## src/rtl/gf163_divider_if.sv

```systemverilog
// rtl/gf163_divider_if.sv - request/result bundle for the GF(2^163) divider
interface gf163_divider_if;
  logic         start;
  logic [162:0] A;
  logic [162:0] B;
  logic [162:0] Z;
  logic         done;
  logic         err;

  modport master (output start, A, B, input Z, done, err);
  modport slave  (input start, A, B, output Z, done, err);
endinterface

```

## src/rtl/gf163_divider.sv

```systemverilog
// rtl/gf163_divider.sv - GF(2^163) division Z = A * B^-1 mod f by binary Euclid
module gf163_divider #(
  parameter int MAXIT = 652
) (
`ifdef USE_POWER_PINS
  inout wire vccd2,
  inout wire vssd2,
`endif
  input logic            clk,
  input logic            rst,
  gf163_divider_if.slave bus
);

  localparam logic [163:0] F  = {1'b1, 163'hC9};
  // (f >> 1) restricted to bits 161:0, used when halving an odd X/Y
  localparam logic [161:0] FH = 162'h64;
  localparam int           CW = $clog2(MAXIT + 1);

  typedef enum logic [1:0] {IDLE, LOAD, ITER, ST_DONE} state_t;

  state_t         state, state_n;
  logic [163:0]   u, v, u_n, v_n;
  logic [162:0]   x, y, z, x_n, y_n, z_n;
  logic [162:0]   x_half, y_half;
  logic [CW-1:0]  cnt, cnt_n;
  logic           err, err_n;
  logic           armed, armed_n;

  assign x_half = x[0] ? {1'b1, x[162:1] ^ FH} : {1'b0, x[162:1]};
  assign y_half = y[0] ? {1'b1, y[162:1] ^ FH} : {1'b0, y[162:1]};

  always_comb begin
    state_n = state;
    u_n     = u;
    v_n     = v;
    x_n     = x;
    y_n     = y;
    z_n     = z;
    cnt_n   = cnt;
    err_n   = err;
    // a low start at any edge re-arms; only a fresh rising request may load
    armed_n = armed | ~bus.start;
    case (state)
      IDLE: begin
        if (bus.start && armed) begin
          state_n = LOAD;
          armed_n = 1'b0;
        end
      end
      LOAD: begin
        u_n   = {1'b0, bus.B};
        v_n   = F;
        x_n   = bus.A;
        y_n   = '0;
        cnt_n = '0;
        err_n = 1'b0;
        if (bus.B == '0) begin
          err_n   = 1'b1;
          z_n     = '0;
          state_n = ST_DONE;
        end else begin
          state_n = ITER;
        end
      end
      ITER: begin
        cnt_n = cnt + 1'b1;
        if (!bus.start) begin
          state_n = IDLE;
        end else if (u == 164'd1) begin
          z_n     = x;
          state_n = ST_DONE;
        end else if (v == 164'd1) begin
          z_n     = y;
          state_n = ST_DONE;
        end else if (cnt == CW'(MAXIT - 1)) begin
          err_n   = 1'b1;
          z_n     = '0;
          state_n = ST_DONE;
        end else if (!u[0]) begin
          u_n = u >> 1;
          x_n = x_half;
        end else if (!v[0]) begin
          v_n = v >> 1;
          y_n = y_half;
        end else if (u > v) begin
          u_n = u ^ v;
          x_n = x ^ y;
        end else begin
          v_n = v ^ u;
          y_n = y ^ x;
        end
      end
      ST_DONE: state_n = IDLE;
      default: state_n = IDLE;
    endcase
  end

  always_ff @(posedge clk) begin
    if (rst) begin
      state <= IDLE;
      u     <= '0;
      v     <= '0;
      x     <= '0;
      y     <= '0;
      z     <= '0;
      cnt   <= '0;
      err   <= 1'b0;
      armed <= 1'b0;
    end else begin
      state <= state_n;
      u     <= u_n;
      v     <= v_n;
      x     <= x_n;
      y     <= y_n;
      z     <= z_n;
      cnt   <= cnt_n;
      err   <= err_n;
      armed <= armed_n;
    end
  end

  assign bus.Z    = z;
  assign bus.err  = err;
  assign bus.done = (state == ST_DONE);

endmodule
```

## src/flat_wrapper.sv

```systemverilog
// flat-port wrapper written by rule: the top's interface ports become plain ports
module gf163_divider_flat 
#(
  parameter int MAXIT = 652
)
  (clk, rst, bus_start, bus_A, bus_B, bus_Z, bus_done, bus_err);
  gf163_divider_if bus_i ();
  input logic clk;
  input logic rst;
  input wire logic [$bits(bus_i.start)-1:0] bus_start;
  input wire logic [$bits(bus_i.A)-1:0] bus_A;
  input wire logic [$bits(bus_i.B)-1:0] bus_B;
  output wire logic [$bits(bus_i.Z)-1:0] bus_Z;
  output wire logic [$bits(bus_i.done)-1:0] bus_done;
  output wire logic [$bits(bus_i.err)-1:0] bus_err;
  assign bus_i.start = bus_start;
  assign bus_i.A = bus_A;
  assign bus_i.B = bus_B;
  assign bus_Z = bus_i.Z;
  assign bus_done = bus_i.done;
  assign bus_err = bus_i.err;
  gf163_divider #(.MAXIT(MAXIT)) u_core (.clk(clk), .rst(rst), .bus(bus_i));
endmodule
```

## config.mk

```make
export PLATFORM = ihp-sg13g2
export DESIGN_NAME = gf163_divider_flat
export DESIGN_NICKNAME = d
export VERILOG_FILES = /design/src/rtl/gf163_divider_if.sv /design/src/rtl/gf163_divider.sv /design/src/flat_wrapper.sv
export SDC_FILE = /design/constraint.sdc
export NUM_CORES = 2
export LEC_CHECK = 0
export BUFFER_PORTS_ARGS = -buffer_cell sg13g2_buf_1
export CORE_ASPECT_RATIO = 1.4
export CORE_MARGIN = 20
export CORE_UTILIZATION = 30
export CTS_BUF_LIST = sg13g2_buf_8
export CTS_CLUSTER_DIAMETER = 50
export DETAILED_ROUTE_END_ITERATION = 16
export PLACE_DENSITY = 0.44
export RECOVER_POWER = 25
export SYNTH_ARGS = -nofsm -noshare
export SYNTH_HDL_FRONTEND = slang
export SYNTH_SLANG_ARGS = --single-unit
```

## constraint.sdc

```tcl
create_clock -name clk -period 3.1 [get_ports clk]
set_input_delay 0.93 -clock clk [delete_from_list [all_inputs] [get_ports clk]]
set_output_delay 0.93 -clock clk [all_outputs]
set_load 0.02 [all_outputs]
```

==> results_tabular.tex <==
\begin{tabular}{lr}
\hline
Metric & Value \\
\hline
\multicolumn{2}{l}{\textbf{CTS}} \\
\quad Clock Latency Late Sink & 470 ps \\
\quad H-Tree Depth & 5 \\
\quad Clk sink count & 831 \\
\quad Maximum count of clock buffers along a single path & 4 \\
\quad TritonCTS Buffers & 218 \\
\quad Worst-path clk slew & 30 ps \\
\quad TritonCTS clock tree & built \\
\quad Root buffer cell & sg13g2\_buf\_8 \\
\multicolumn{2}{l}{\textbf{Logic synthesis}} \\
\quad Synth cell types & 38 \\
\quad Number of storage elements in the synthesis netlist & 831 \\
\quad Main flop type after synthesis & sg13g2\_dfrbpq\_1 \\
\quad Post-synthesis sequential area ratio & 35.22\% \\
\quad Synthesis warning total & 1 \\
\quad Average cell area after synthesis & 14.08 sq um \\
\quad Netlist Area Pre-Place & 0.1156 sq mm \\
\quad Synthesized netlist cell count & 8,207 \\
\multicolumn{2}{l}{\textbf{Setup path}} \\
\quad Endpoint required time on the critical path & 3440 ps \\
\quad Max FO, Critical Path & 7 \\
\quad Arrival @ worst endpoint & 3410 ps \\
\quad Worst Setup Path Type & in -> reg \\
\quad Crit end category & register \\
\quad Nature of the critical path startpoint & input port \\
\multicolumn{2}{l}{\textbf{STA}} \\
\quad Minimum hold slack & 298.9 ps \\
\quad Fin crit share & 99.09\% \\
\quad Final setup violation count & 0 \\
\quad Final critical delay including setup and external delays & 3072 ps \\
\quad Setup skew after layout & 21.71 ps \\
\quad RSZ-0062 raised after global routing & true \\
\quad Max-fanout violation count & 0 \\
\quad Final Hold Viols & 0 \\
\quad Transition time at the pin with the least slew margin & 729.8 ps \\
\quad Final worst slack & 28.30 ps \\
\quad Slew HR & 70.90\% \\
\quad Accumulated negative setup slack & 0 ps \\
\quad Achievable Freq & 325.6 MHz \\
\quad Max-slew violations & 0 \\
\multicolumn{2}{l}{\textbf{Die}} \\
\quad Vert. Die Dim & 774.4 microns \\
\quad Area of the placeable core & 0.3824 sq mm \\
\quad Initial standard-cell utilization of the core & 30.23\% \\
\quad I/O pin total & 494 \\
\quad FP Rows & 193 \\
\quad Overall die area & 0.4373 sq mm \\
\quad Tap Cells & 0 \\
\quad Die Width & 564.6 microns \\
\multicolumn{2}{l}{\textbf{Finish}} \\
\quad Cell area after layout & 0.1356 sq mm \\
\quad Layout overhead on the synthesized area & 17.27\% \\
\quad Final core occ & 35.45\% \\
\quad Share of cells above drive strength 1 & 11.76\% \\
\quad Non-filler instance count after layout & 10,110 \\
\quad Total Nets Final & 10,290 \\
\multicolumn{2}{l}{\textbf{Drt}} \\
\quad \# DRC & 0 \\
\quad Total Routed Length & 373,000 microns \\
\quad Overall via count from detail\_route & 65,170 \\
\quad 1st-pass router iterations & 5 \\
\quad Routed length per instance & 36.89 microns \\
\quad Average via count per standard cell & 6.445 \\
\quad Drt first-iter violations & 4,370 \\
\quad Number of antenna-violating nets in the routed design & 0 \\
\multicolumn{2}{l}{\textbf{Run status}} \\
\quad Result of the run & completed \\
\multicolumn{2}{l}{\textbf{Min path}} \\
\quad Min-Delay Path Class & reg -> reg \\
\multicolumn{2}{l}{\textbf{Power}} \\
\quad Maximum vdd ir drop & 12,040 uV \\
\quad Areal power density over the cells & 229.2 mW/mm\^{}2 \\
\quad Leakage power of the design & 15,960 nW \\
\quad Sum of internal, switching and leakage power & 31.06 mW \\
\multicolumn{2}{l}{\textbf{Place}} \\
\quad Number of buffers inserted by port buffering & 493 \\
\quad Pre-CTS WS & -981.8 ps \\
\quad Last weighted congestion value of the routability-driven placer & 0.5269 \\
\quad Area of placed instances & 0.1279 sq mm \\
\quad HPWL reported at the end of detailed placement & 303,100 microns \\
\quad Cell total after placement & 9,734 \\
\multicolumn{2}{l}{\textbf{Global route}} \\
\quad Overall track demand over capacity in global routing & 10.65\% \\
\quad Remaining global-route overflow & 0 \\
\quad Number of antenna violations at the first check in global routing & 5 \\
\quad Wire length of the first global-routing pass & 535,000 microns \\
\quad Via count of the first global-routing pass & 64,880 \\
\quad Largest net degree at the start of global routing & 9 \\
\multicolumn{2}{l}{\textbf{Job}} \\
\quad Max-cap violations & 0 \\
\hline
\end{tabular}
[layer usage]
metal / share of wire (%) / track usage [%] / vias to the layer above / routed length, microns
Metal1: - / - / 32030 / -
Metal2: 52 / 26.33 / 30950 / 194000
Metal3: 43 / 16.43 / 2157 / 159000
Metal4: 5.3 / 0.7916 / 33 / 19740
Metal5: 0.068 / 0 / - / 253
[synth_stat cells, drive strengths merged (19+ instances only)]
library cell | n | area, sq um
nand2 | 535 | 3959
nor3 | 574 | 6347
or2 | 54 | 489.9
xor2 | 83 | 1205
a221oi | 470 | 6822
xnor2 | 187 | 2714
a21oi | 696 | 6559
and3 | 71 | 901.8
nand4 | 77 | 838.3
dfrbpq | 831 | 40710
mux2 | 204 | 3701
nor4 | 308 | 3516
o21ai | 668 | 6060
a21o | 30 | 382.8
or3 | 145 | 1842
nor2 | 1120 | 8132
buf | 1370 | 14280
inv | 68 | 370.1
or4 | 19 | 275.8
nand2b | 247 | 2241
nor2b | 256 | 2322
nand3 | 134 | 1216
[where the power goes]
group	switching (mW)	internal, mW	total, mW
Clock	4.16	6.38	10.5
Combinational	3.20	2.16	5.37
Sequential	0.278	14.9	15.2
Total	7.63	23.4	31.1
[worst max-delay path, cell delays in order]
cell	delay, ps
sg13g2_buf_1	70
sg13g2_nor4_2	480
sg13g2_nand4_1	210
sg13g2_buf_2	130
sg13g2_nor4_2	260
sg13g2_buf_4	180
sg13g2_nand3_1	120
sg13g2_buf_4	120
sg13g2_nor2_1	100
sg13g2_inv_1	70
sg13g2_a21o_1	140
sg13g2_buf_8	120
sg13g2_buf_8	110
sg13g2_buf_4	90
sg13g2_buf_8	80
sg13g2_a221oi_1	120
sg13g2_nor3_1	70
[kinds of logic after synthesis]
family          after synthesis  synth area share, %
buf+inv                    1438                12.68
simple gates               3584                28.21
flops                       831                35.22
mux                         204                3.202
xor+xnor                    270                3.391
other cells                   1             0.006279
compound gates             1879                17.29
[registers in the layout (all words and copies together), names as in the netlist]
| name | flops |
|---|---|
| u_core.u | 164 |
| u_core.y | 163 |
| u_core.state | 2 |
| u_core.bus.err | 1 |
| u_core.x | 163 |
| u_core.cnt | 10 |
| u_core.armed | 1 |
| u_core.bus.Z | 163 |
| u_core.v | 164 |
[layout by cell type (no fill, tap or decap), types with 45 or more instances in the layout]
cell / Yosys / routed
sg13g2_a221oi_1: 470 / 470
sg13g2_or2_1: 54 / 54
sg13g2_mux2_1: 204 / 204
sg13g2_and3_1: 70 / 69
sg13g2_buf_4: 56 / 168
sg13g2_o21ai_1: 668 / 668
sg13g2_buf_2: 179 / 188
sg13g2_dfrbpq_1: 831 / 820
sg13g2_xor2_1: 83 / 83
sg13g2_nor2_1: 1119 / 1119
sg13g2_a21oi_2: 45 / 45
sg13g2_nor3_1: 417 / 416
sg13g2_buf_1: 966 / 1502
sg13g2_xnor2_1: 187 / 187
sg13g2_nand2_1: 514 / 514
sg13g2_nor2b_1: 256 / 254
sg13g2_inv_1: 68 / 108
sg13g2_a21oi_1: 651 / 651
sg13g2_nand4_1: 77 / 77
sg13g2_nand3_1: 134 / 134
sg13g2_or3_1: 145 / 145
sg13g2_buf_8: 130 / 448
sg13g2_nor3_2: 157 / 158
sg13g2_nand2b_1: 247 / 244
sg13g2_tiehi: 1 / 831
sg13g2_nor4_1: 293 / 267
[what timing repair did]
item | CTS | global route
hold buffers | 0 | 0
endpoints found under the hold margin | 0 | 0
gates resized for setup | 13 | 62
endpoints found under the setup margin | 813 | 614
setup buffers | 5 | 4
pin swaps | 6 | 15
[area by class of cell]
type                            count  area (sq um)
Antenna cell                        1         5.443
Clock buffer                      260          6133
Clock inverter                    108         907.2
Fill cell                       25480        246800
Inverter                           68         370.1
Multi-Input combinational cell   5937         60540
Sequential cell                   831         40730
Tie cell                          831          6031
Timing Repair Buffer             2076         20840
[worst paths after layout]
check | end | cells past startpoint | slack, ps | start
hold reg to reg | u_core.cnt[9] | 2 | 300 | u_core.cnt[9]
hold / removal | u_core.cnt[9] | 2 | 300 | u_core.cnt[9]
setup reg to reg | u_core.v[162] | 21 | 130 | u_core.v[61]
setup / recovery | u_core.bus.Z[11] | 17 | 30 | bus_B[26]
No activity file was read; power rests on OpenSTA's default activity.
